<file path="config.mk">
export PLATFORM = asap7
export DESIGN_NAME = regfile_wb_arbiter
export DESIGN_NICKNAME = d
export VERILOG_FILES = /design/src/rtl/regfile_arb_pkg.sv /design/src/rtl/regfile_arb_starve.sv /design/src/rtl/regfile_wb_arbiter.sv
export SDC_FILE = /design/constraint.sdc
export NUM_CORES = 1
export LEC_CHECK = 0
export BUFFER_PORTS_ARGS = -buffer_cell BUFx2_ASAP7_75t_R
export CORE_ASPECT_RATIO = 0.75
export CORE_MARGIN = 3
export CORE_UTILIZATION = 50
export CORNER = BC
export DETAILED_ROUTE_END_ITERATION = 10
export GPL_TIMING_DRIVEN = 0
export PLACE_DENSITY = 0.86
export SKIP_CTS_REPAIR_TIMING = 1
export SLEW_MARGIN = 20
export SYNTH_ARGS = -nofsm -noshare
export SYNTH_HDL_FRONTEND = slang
export SYNTH_SLANG_ARGS = --single-unit
export TNS_END_PERCENT = 1
</file>
<file path="constraint.sdc">
# times in ps, capacitances in fF
create_clock -name clk -period 360 [get_ports clk]
set_input_delay 18 -clock clk [delete_from_list [all_inputs] [get_ports clk]]
set_output_delay 18 -clock clk [all_outputs]
set_load 5 [all_outputs]
</file>
<file path="src/rtl/regfile_arb_pkg.sv">
// Shared types and constants for the register-file writeback arbiter.
// REGFILE_ARB_RR_EN (see regfile_arb_starve) selects round-robin fairness.
package regfile_arb_pkg;
    typedef enum logic [1:0] {GNT_NONE, GNT_ALU, GNT_MEM} grant_t;

    localparam int STARVE_CNT_W         = 4;
    localparam int DEFAULT_STARVE_LIMIT = 4;
endpackage

</file>
<file path="src/rtl/regfile_arb_starve.sv">
// Fairness tracker for the writeback arbiter: starvation counter by default,
// 1-bit round-robin pointer when REGFILE_ARB_RR_EN is defined.
module regfile_arb_starve
    import regfile_arb_pkg::*;
#(
    parameter int STARVE_LIMIT = DEFAULT_STARVE_LIMIT
) (
    input  logic clk,
    input  logic rst,
    input  logic alu_valid,
    input  logic mem_valid,
    input  logic alu_gnt,
    output logic force_alu
);

`ifdef REGFILE_ARB_RR_EN
    // ptr = 1 means the ALU wins the next contention; only contention moves it.
    logic ptr;

    always_ff @(posedge clk or posedge rst) begin
        if (rst)
            ptr <= 1'b0;
        else if (alu_valid && mem_valid)
            ptr <= ~alu_gnt;
    end

    assign force_alu = ptr;
`else
    localparam logic [STARVE_CNT_W-1:0] LIMIT = STARVE_CNT_W'(STARVE_LIMIT);

    logic [STARVE_CNT_W-1:0] starve_cnt;

    always_ff @(posedge clk or posedge rst) begin
        if (rst)
            starve_cnt <= '0;
        else if (!alu_valid || alu_gnt)
            starve_cnt <= '0;
        else if (starve_cnt != LIMIT)
            starve_cnt <= starve_cnt + 1'b1;
    end

    // Only meaningful under contention; a lone ALU request wins anyway.
    assign force_alu = alu_valid && mem_valid && (starve_cnt == LIMIT);
`endif

endmodule

</file>
<file path="src/rtl/regfile_wb_arbiter.sv">
// Arbitrates the register-file write port between ALU and load writeback.
// Define REGFILE_ARB_RR_EN for round-robin instead of mem priority + starvation guard.
module regfile_wb_arbiter
    import regfile_arb_pkg::*;
#(
    parameter int ADDRESS_WIDTH = 5,
    parameter int DATA_WIDTH    = 32,
    parameter int STARVE_LIMIT  = DEFAULT_STARVE_LIMIT
) (
    input  logic                     clk,
    input  logic                     rst,
    input  logic                     alu_valid,
    output logic                     alu_ready,
    input  logic [ADDRESS_WIDTH-1:0] alu_rd,
    input  logic [DATA_WIDTH-1:0]    alu_data,
    input  logic                     mem_valid,
    output logic                     mem_ready,
    input  logic [ADDRESS_WIDTH-1:0] mem_rd,
    input  logic [DATA_WIDTH-1:0]    mem_data,
    output logic                     we3,
    output logic [ADDRESS_WIDTH-1:0] ad3,
    output logic [DATA_WIDTH-1:0]    wd3,
    output logic                     starved
);

    grant_t gnt;
    logic   force_alu;

    regfile_arb_starve #(
        .STARVE_LIMIT(STARVE_LIMIT)
    ) u_starve (
        .clk      (clk),
        .rst      (rst),
        .alu_valid(alu_valid),
        .mem_valid(mem_valid),
        .alu_gnt  (alu_ready),
        .force_alu(force_alu)
    );

    always_comb begin
        gnt = GNT_NONE;
        if (rst)
            gnt = GNT_NONE;
        else if (alu_valid && mem_valid)
            gnt = force_alu ? GNT_ALU : GNT_MEM;
        else if (alu_valid)
            gnt = GNT_ALU;
        else if (mem_valid)
            gnt = GNT_MEM;
    end

    assign alu_ready = (gnt == GNT_ALU);
    assign mem_ready = (gnt == GNT_MEM);

`ifdef REGFILE_ARB_RR_EN
    assign starved = 1'b0;
`else
    assign starved = force_alu && !rst;
`endif

    // Writes to x0 are accepted but leave we3 low so register 0 stays zero.
    always_ff @(posedge clk or posedge rst) begin
        if (rst) begin
            we3 <= 1'b0;
            ad3 <= '0;
            wd3 <= '0;
        end else begin
            case (gnt)
                GNT_ALU: begin
                    we3 <= (alu_rd != '0);
                    ad3 <= alu_rd;
                    wd3 <= alu_data;
                end
                GNT_MEM: begin
                    we3 <= (mem_rd != '0);
                    ad3 <= mem_rd;
                    wd3 <= mem_data;
                end
                default: we3 <= 1'b0;
            endcase
        end
    end

endmodule

</file>
==> results_dict.tcl, run 1 <==
set metrics [dict create \
    synthTopCellsByArea "DFFASRHQNx1, AO222x2, INVx1, AO221x1, OA211x2" \
    synth_comb_area_leader "compound AO/OA/AOI/OAI gates" \
    clock_sinks 42 \
    drv_slew 0 \
    ys_async_sr_fraction_pct 100 \
    slew_headroom_pct 51.7 \
    fin_crit_ps 228 \
    worstPathRequired_ps 342 \
    synth-compound-area-share_pct 27.1 \
    cts_tree "done" \
    wire_per_inst_um 2.50 \
    hold_start "mem_data[20]" \
    yosysWarnings 1 \
    drtAntennaViolNets 0 \
    grt_max_degree 48 \
    cts_buffers 5 \
    grt_overflow_total 0 \
    port_buffers 118 \
    grt_pass1_vias 2362 \
    reg2reg_to "wd3[16]" \
    insertion_delay_ps 39 \
    cp-end-kind "primary output" \
    place.detailed.hpwl_um 834 \
    ctsHtreeMaxLevel 2 \
    synth_area_leader_cell "DFFASRHQNx1" \
    fin_crit_sh_pct 63.3 \
    synthAdderAreaFrac_pct 0 \
    rsz0062_at_grt "false" \
    core_area_um2 54.0 \
    ys_seq_area_share_pct 55.4 \
    root_buffer "BUFx2" \
    grt_util_all_layers_pct 6.15 \
    outcome "finished, final reports clean" \
    cap_violations 0 \
    ys_ff_latch 42 \
    timing.fmax_ghz 4.39 \
    std_cell_rows 23 \
    synth_cell_types 26 \
    yosysMostFrequentCell "DFFASRHQNx1" \
    ioPinCount 119 \
    dp_slack_ps 132 \
    fin_ws_ps 132 \
    drt_iter0_markers 152 \
    via_count 2966 \
    die_area_um2 185 \
    fin_nets 474 \
    remaining_drc_errors 0 \
    leakagePower_uw 0.0203 \
    path_max_fanout 10 \
    setup_viol 0 \
    crit_type "flop to primary output" \
    area_delta_synth_final_pct 61.3 \
    grt_pass1_wl_um 1400 \
    netlist_instances 161 \
    r2r_setup_slack_ps 152 \
    initial_core_util_pct 53.3 \
    p_per_area_nw_per_um2 10100 \
    timing.hold.ws_ps 4.12 \
    synth.top_cell.area_share_pct 55.4 \
    hold_path_end "wd3[20]" \
    arrival_ps 210 \
    synth-simple-area-share_pct 5.88 \
    antennaDiodeCount 0 \
    wl_m2_um 305 \
    hold_viol 0 \
    die_w_um 14.8 \
    wl_m3_um 441 \
    r2r_start "u_starve.starve_cnt[2]" \
    hold_depth 3 \
    ys.flop_type "DFFASRHQNx1" \
    routed_via_density 6.70 \
    synth_xor_area_share_pct 1.12 \
    firstDrtPassIters 4 \
    die_h_um 12.6 \
    cts.clk_slew.worst_paths_ps 26 \
    crit_path_start_kind "flop" \
    syn-cell-area_um2 28.8 \
    r2r_cells 7 \
    hold_class "primary input to flop" \
    synth_common_cells "DFFASRHQNx1, INVx1, AO222x2" \
    tightest_slew_ps 154 \
    clockBufferDepth 2 \
    ir_drop_uv 5060 \
    wl_um 1110 \
    fin_skew_ps 2.61 \
    syn_area_per_cell_um2 0.179 \
    drive_above_1_share_pct 64.2 \
    fin_setup_tns_ps 0 \
    gp_congestion 0.528 \
    wl_m4_um 249 \
]
[routing by layer]
| metal | track usage [%] | vias up |
|---|---|---|
| M7 | 0 | - |
| M6 | 0 | 0 |
| M5 | 4.00 | 2 |
| M4 | 6.19 | 78 |
| M3 | 9.41 | 361 |
| M2 | 11.5 | 1493 |
| M1 | - | 1032 |
[registers in the layout (all words and copies together), names as in the netlist]
register / count
u_starve.starve_cnt: 4
wd3: 32
ad3: 5
we3: 1
[metrics by stage]
stage	power, uW	util, %	std cells	instance area [um^2]
finish	468	85.9	443	46.4
global route	482	85.9	443	46.4
CTS	440	76.6	374	41.3
detailed placement	334	75.0	366	40.5
global placement	332	75.0	366	40.5
floorplan	277	-	202	30.5
[power by group]
group	switching (uW)	internal (uW)
combinational	98.7	88.6
sequential	7.61	164
clock	54.9	53.5
[how the worst max path moves through the flow]
stage | from | endpoint | slack [ps] | cells after the start
4_1_cts | u_starve.starve_cnt[2] | mem_ready | 131 | 5
2_1_floorplan | rst | wd3[12] | 179 | 6
3_5_place_dp | rst | wd3[16] | 132 | 5
6_report | u_starve.starve_cnt[2] | mem_ready | 132 | 5
5_1_grt | u_starve.starve_cnt[1] | alu_ready | 121 | 5
3_3_place_gp | rst | wd3[14] | 134 | 5
[final cells by class]
| cell class | instances | area (um^2) |
|---|---|---|
| Multi-Input combinational cell | 66 | 9.80 |
| Clock buffer | 8 | 0.846 |
| Tap cell | 46 | 1.34 |
| Buffer | 11 | 1.17 |
| Inverter | 41 | 1.82 |
| Sequential cell | 42 | 15.9 |
| Fill cell | 224 | 7.63 |
| Timing Repair Buffer | 187 | 13.6 |
| Tie cell | 42 | 1.84 |
[worst max-delay path: stages (launching register included)]
cell         delay, ps
DFFASRHQNx1         59
INVx2               10
AND5x2              41
NOR2x2              14
BUFx3               21
BUFx2               22
[cells in the final DEF (no fill, tap or decap), types with 2 or more instances in the layout]
| master | count |
|---|---|
| AND2x2 | 2 |
| AND3x1 | 3 |
| AO221x1 | 6 |
| AO222x2 | 31 |
| BUFx2 | 199 |
| BUFx3 | 2 |
| BUFx6f | 2 |
| DFFASRHQNx1 | 42 |
| INVx1 | 39 |
| INVx2 | 2 |
| NAND2x1 | 3 |
| OA211x2 | 6 |
| OA21x2 | 2 |
| OAI21x1 | 2 |
| OR5x1 | 2 |
| TIEHIx1 | 42 |
[logic make-up after synthesis]
kind of cell	Yosys count
buffers and inverters	52
and+or+nand+nor	15
xor gates and xnor gates	2
DFF	42
other	1
AOI/OAI and AO/OA	49
Power figures use the tool's default switching activity.
==> inputs of run 2 (changes only) <==
--- a/config.mk
+++ b/config.mk
@@ -8,11 +8,11 @@
 export BUFFER_PORTS_ARGS = -buffer_cell BUFx2_ASAP7_75t_R
 export CORE_ASPECT_RATIO = 0.75
 export CORE_MARGIN = 3
-export CORE_UTILIZATION = 50
+export CORE_UTILIZATION = 47
 export CORNER = BC
 export DETAILED_ROUTE_END_ITERATION = 10
 export GPL_TIMING_DRIVEN = 0
-export PLACE_DENSITY = 0.86
+export PLACE_DENSITY = 0.82
 export SKIP_CTS_REPAIR_TIMING = 1
 export SLEW_MARGIN = 20
 export SYNTH_ARGS = -nofsm -noshare
==> constraint.sdc (replaced) <==
# times in ps, capacitances in fF
create_clock -name clk -period 230 [get_ports clk]
set_input_delay 11.5 -clock clk [delete_from_list [all_inputs] [get_ports clk]]
set_output_delay 11.5 -clock clk [all_outputs]
set_load 5 [all_outputs]
==> run 2 against run 1 <==
The flow now finishes with violations (negative hold slack). Sequential share of layout area is 1.7 points lower. Critical path depth unchanged. Cell area up 5.3%. Worst hold slack got worse by 16 ps. Clock skew up 0.55 ps. Final cell count is 7.9% higher. Total power increased by 59%. Setup slack worse by 120 ps. Register-to-register slack got worse by 130 ps. Global-route usage down 0.35 points. Via count increased by 3.5%. Sequential power up 57%. Critical path type unchanged.
==> results_dict.tcl, run 2 (synthesized netlist as in run 1, its figures left out) <==
set metrics [dict create \
    via_count 3070 \
    p_per_area_nw_per_um2 15300 \
    regMostFlops "wd3" \
    fin_skew_ps 3.16 \
    std_cell_rows 24 \
    port_buffers 118 \
    die_h_um 12.8 \
    leakagePower_uw 0.0217 \
    initial_core_util_pct 49.5 \
    place.detailed.hpwl_um 808 \
    ioPinCount 119 \
    die_w_um 15.0 \
    crit_path_start_kind "flop" \
    cap_violations 0 \
    p_comb_share_pct 40.8 \
    r2r_start "u_starve.starve_cnt[2]" \
    fin_setup_tns_ps 0 \
    outcome "finished, violations left" \
    drive_above_1_share_pct 67.0 \
    path_buf_inv 3 \
    grt_overflow_total 0 \
    cp_slowest_cell "DFFASRHQNx1" \
    seqCellArea_um2 15.9 \
    crit_type "flop to primary output" \
    hold_start "rst" \
    hold_class "primary input to flop" \
    area_delta_synth_final_pct 69.8 \
    fin_ws_ps 7.06 \
    fin_crit_sh_pct 96.9 \
    insertion_delay_ps 39 \
    drv_slew 0 \
    p_int_uw 489 \
    timing.hold.ws_ps -11.4 \
    firstDrtPassIters 4 \
    arrival_ps 211 \
    ir_drop_uv 4340 \
    core_area_um2 58.1 \
    ctsHtreeMaxLevel 2 \
    setup_viol 0 \
    grt_util_all_layers_pct 5.80 \
    post-route-cell-area_um2 48.8 \
    slew_headroom_pct 52.1 \
    dp_slack_ps 7.96 \
    clockBufferDepth 2 \
    r2r_setup_slack_ps 20 \
    power.switching_uw 256 \
    wire_per_inst_um 2.37 \
    fin_nets 507 \
    r2r_cells 7 \
    path_cells "INVx2, AND5x2, NOR2x2, BUFx3, BUFx2" \
    layout_commonest_cell "BUFx2" \
    clock_sinks 42 \
    reg2reg_to "wd3[12]" \
    dpl_cell_area_um2 40.5 \
    root_buffer "BUFx2" \
    grt_pass1_wl_um 1370 \
    wl_um 1130 \
    cp_top_family "flip-flops" \
    fill_cells 242 \
    remaining_drc_errors 0 \
    p_clk_share_pct 23.0 \
    final_core_util_pct 84.1 \
    largest_reg_flops 32 \
    hold_viol 8 \
    grt_pass1_vias 2366 \
    path_max_fanout 10 \
    tightest_slew_ps 153 \
    worstPathRequired_ps 219 \
    swShare_pct 34.4 \
    sequentialPowerShare_pct 36.2 \
    slowest_delay_ps 59 \
    grt_max_degree 48 \
    timing.fmax_ghz 4.49 \
    hold_path_end "u_starve.starve_cnt[0]" \
    top_regs "wd3 x32, ad3 x5, u_starve.starve_cnt x4" \
    gp_congestion 0.541 \
    cp-end-kind "primary output" \
    die_area_um2 192 \
    cts_tree "done" \
    routed_via_density 6.42 \
    antennaDiodeCount 0 \
    multi_input_area_um2 9.80 \
    cts.clk_slew.worst_paths_ps 27 \
    hold_depth 3 \
    cts_buffers 5 \
    drt_iter0_markers 181 \
    layout_common_cells "BUFx2, DFFASRHQNx1, TIEHIx1, INVx1, AO222x2" \
    fin_crit_ps 223 \
    drtAntennaViolNets 0 \
    violations "negative hold slack" \
    rsz0062_at_grt "false" \
]
==> run 2: cell types whose count changed in the layout (fill, tap and decap cells not counted) <==
cell,change
BUFx2,+33
==> run 2: worst max-delay path by stage <==
| stage | startpoint | to | slack, ps | cells after the start |
|---|---|---|---|---|
| floorplan | u_starve.starve_cnt[2] | wd3[12] | 51 | 6 |
| global placement | rst | wd3[14] | 10 | 5 |
| detailed placement | rst | wd3[29] | 8 | 5 |
| CTS | u_starve.starve_cnt[2] | mem_ready | 9 | 5 |
| global route | u_starve.starve_cnt[2] | mem_ready | 2 | 5 |
| finish | u_starve.starve_cnt[2] | mem_ready | 7 | 5 |
==> run 2: cell type report <==
type / count / share of cell area, %
Timing Repair Buffer: 220 / 32.8
Inverter: 41 / 3.73
Sequential cell: 42 / 32.6
Buffer: 11 / 2.39
Tie cell: 42 / 3.76
Tap cell: 48 / 2.87
Multi-Input combinational cell: 66 / 20.1
Clock buffer: 8 / 1.73
==> run 2: routing by layer <==
| layer | vias to the layer above | wire length [um] | GRT usage, % |
|---|---|---|---|
| M1 | 1098 | - | - |
| M2 | 1569 | 335 | 11.3 |
| M3 | 327 | 456 | 8.09 |
| M4 | 76 | 215 | 5.75 |
| M5 | 0 | 125 | 4.33 |
| M6 | 0 | 0 | 0 |
| M7 | - | 0 | 0 |
==> run 2: metrics by stage <==
| step | cells | total power, uW | hold WS [ps] |
|---|---|---|---|
| finish | 478 | 745 | -11.4 |
| global route | 478 | 766 | -13.4 |
| CTS | 376 | 688 | -15.8 |
| detailed placement | 368 | 522 | 30.2 |
| global placement | 368 | 520 | 30.0 |
| floorplan | 202 | 434 | 17.2 |
==> run 2: power by group through the flow <==
stage	sequential, uW	combinational, uW	clock (uW)
2_1_floorplan	274	160	0
3_3_place_gp	275	245	0
3_5_place_dp	276	246	0
4_1_cts	269	247	172
5_1_grt	271	317	179
6_report	270	304	171
==> run 2: tightest hold or removal path, stage by stage <==
cell and delay, ps:
BUFx2 13, NAND2x1 6, AND3x1 12
==> inputs of run 3 (changes only) <==
--- a/config.mk
+++ b/config.mk
@@ -5,14 +5,16 @@
 export SDC_FILE = /design/constraint.sdc
 export NUM_CORES = 1
 export LEC_CHECK = 0
+export ABC_AREA = 1
 export BUFFER_PORTS_ARGS = -buffer_cell BUFx2_ASAP7_75t_R
 export CORE_ASPECT_RATIO = 0.75
 export CORE_MARGIN = 3
-export CORE_UTILIZATION = 47
+export CORE_UTILIZATION = 50
 export CORNER = BC
+export CTS_CLUSTER_SIZE = 10
 export DETAILED_ROUTE_END_ITERATION = 10
 export GPL_TIMING_DRIVEN = 0
-export PLACE_DENSITY = 0.82
+export PLACE_DENSITY = 0.81
 export SKIP_CTS_REPAIR_TIMING = 1
 export SLEW_MARGIN = 20
 export SYNTH_ARGS = -nofsm -noshare
==> run 3 against run 2 <==
The flow still finishes with violations (negative hold slack). Wire length grew 6.1%. Setup slack gained 16 ps. Critical endpoint unchanged. Die area is 16% higher. Final cell count up 35%.
==> results_dict.tcl, run 3 <==
set metrics [dict create \
    firstDrtPassIters 4 \
    grt_max_degree 46 \
    cts_buffers 5 \
    syn-cell-area_um2 39.4 \
    reg2reg_to "wd3[29]" \
    violations "negative hold slack" \
    r2r_setup_slack_ps 31 \
    setup_viol 0 \
    tightest_slew_ps 119 \
    synth_common_cells "INVx1, NOR2x1, AOI21x1, DFFASRHQNx1, OAI21x1" \
    worstPathRequired_ps 219 \
    grt_util_all_layers_pct 5.72 \
    largest_reg_flops 32 \
    dpl_cell_area_um2 51.3 \
    drtAntennaViolNets 0 \
    post-place-cells 527 \
    root_buffer "BUFx2" \
    clockBufferDepth 2 \
    ys_ff_latch 42 \
    port_buffers 117 \
    drive_above_1_share_pct 48.9 \
    grt_overflow_total 0 \
    die_area_um2 222 \
    post-route-cell-area_um2 60.0 \
    place.detailed.hpwl_um 925 \
    timing.hold.ws_ps -19.0 \
    fin_setup_tns_ps 0 \
    gp_congestion 0.537 \
    fin_skew_ps 3.34 \
    ir_drop_uv 6270 \
    netlist_instances 315 \
    routed_via_density 5.63 \
    die_h_um 13.7 \
    yosysMostFrequentCell "INVx1" \
    drt_iter0_markers 77 \
    cp-end-kind "primary output" \
    grt_pass1_wl_um 1610 \
    std_cell_rows 27 \
    ys_async_sr_fraction_pct 100 \
    slew_headroom_pct 62.8 \
    startpoint "u_starve.starve_cnt[0]" \
    wl_m3_um 507 \
    p_per_area_nw_per_um2 14700 \
    ys.flop_type "DFFASRHQNx1" \
    top_regs "wd3 x32, ad3 x5, u_starve.starve_cnt x4" \
    fin_nets 666 \
    layout_common_cells "BUFx2, INVx1, NOR2x1, AOI21x1" \
    clock_sinks 42 \
    layout_commonest_cell "BUFx2" \
    synth.top_cell.area_share_pct 40.4 \
    crit_type "flop to primary output" \
    core_area_um2 74.4 \
    wire_per_inst_um 1.87 \
    synth_area_leader_cell "DFFASRHQNx1" \
    crit_path_start_kind "flop" \
    cts.clk_slew.worst_paths_ps 29 \
    grt_pass1_vias 2937 \
    outcome "finished, violations left" \
    r2r_cells 7 \
    area_delta_synth_final_pct 52.5 \
    die_w_um 16.2 \
    wl_um 1200 \
    synthTopCellsByArea "DFFASRHQNx1, AOI21x1, OAI21x1, NOR2x1, INVx1" \
    arrival_ps 195 \
    instances_no_fill 643 \
    ioPinCount 119 \
    remaining_drc_errors 0 \
    leakagePower_uw 0.0293 \
    yosysWarnings 1 \
    fin_crit_ps 207 \
    initial_core_util_pct 52.9 \
    syn_area_per_cell_um2 0.125 \
    antennaDiodeCount 0 \
    hold_viol 53 \
    cap_violations 0 \
    via_count 3618 \
    path_max_fanout 8 \
    insertion_delay_ps 40 \
    wl_m2_um 381 \
    fin_crit_sh_pct 89.9 \
    drv_slew 0 \
    ys_seq_area_share_pct 40.4 \
    rsz0062_at_grt "false" \
    wl_m4_um 210 \
    hold_class "primary input to async pin" \
    cp-endpoint "mem_ready" \
    synth_cell_types 18 \
    cts_tree "done" \
    r2r_start "u_starve.starve_cnt[0]" \
    ctsHtreeMaxLevel 2 \
    timing.fmax_ghz 4.83 \
    regMostFlops "wd3" \
]
[run 3: metrics by stage]
step | hold WS (ps) | power [uW] | utilization, % | setup WS (ps)
final | -19.0 | 882 | 80.7 | 23.2
after CTS | -21.7 | 821 | 70.1 | 22.6
after detailed placement | 24.8 | 649 | 68.9 | 30.5
after global placement | 24.5 | 645 | 68.9 | 30.9
after floorplan | 12.1 | 549 | - | 64.1
after global routing | -16.8 | 913 | 80.7 | 16.1
[run 3: cell type report]
type,count,area (um^2)
buffer,16,1.75
clock buffer,8,0.889
fill,386,14.4
inverter,77,3.41
multi-input combinational,179,18.3
sequential,42,15.9
tap,54,1.57
tie,42,1.84
timing repair buffer,225,16.4
[run 3: how the worst min path moves through the flow]
| stage | end | depth (start not counted) | slack (ps) | start |
|---|---|---|---|---|
| final | wd3[23] | 2 | -19 | rst |
| after global routing | u_starve.starve_cnt[1] | 2 | -17 | alu_valid |
| after CTS | wd3[23] | 3 | -22 | mem_data[23] |
| after detailed placement | wd3[29] | 3 | 25 | mem_data[29] |
| after global placement | wd3[7] | 3 | 24 | mem_data[7] |
| after floorplan | wd3[10] | 2 | 12 | mem_data[10] |
[run 3: where the power goes]
group	internal, uW	switching, uW
clock	88.0	89.1
combinational	179	226
sequential	274	26.7
total	540	342
[run 3: cell families after synthesis]
family | share of synthesized area (%)
simple gates | 22.1
buf+inv | 13.1
compound gates | 23.4
flops | 40.4
xor+xnor | 0.815
other cells | 0.111
[run 3: worst max-delay path: stages (launching register included)]
cell and delay, ps:
DFFASRHQNx1 57, NAND2x1 17, NOR2x1 15, AOI21x1 10, BUFx2 28, BUFx2 26
[run 3: metal layers]
layer,global-route usage (%),share of wire (%),vias up
M7,0,0,-
M1,-,-,1438
M6,0,0,0
M4,5.34,17,79
M2,10.7,32,1857
M5,3.21,8.5,0
M3,9.33,42,244
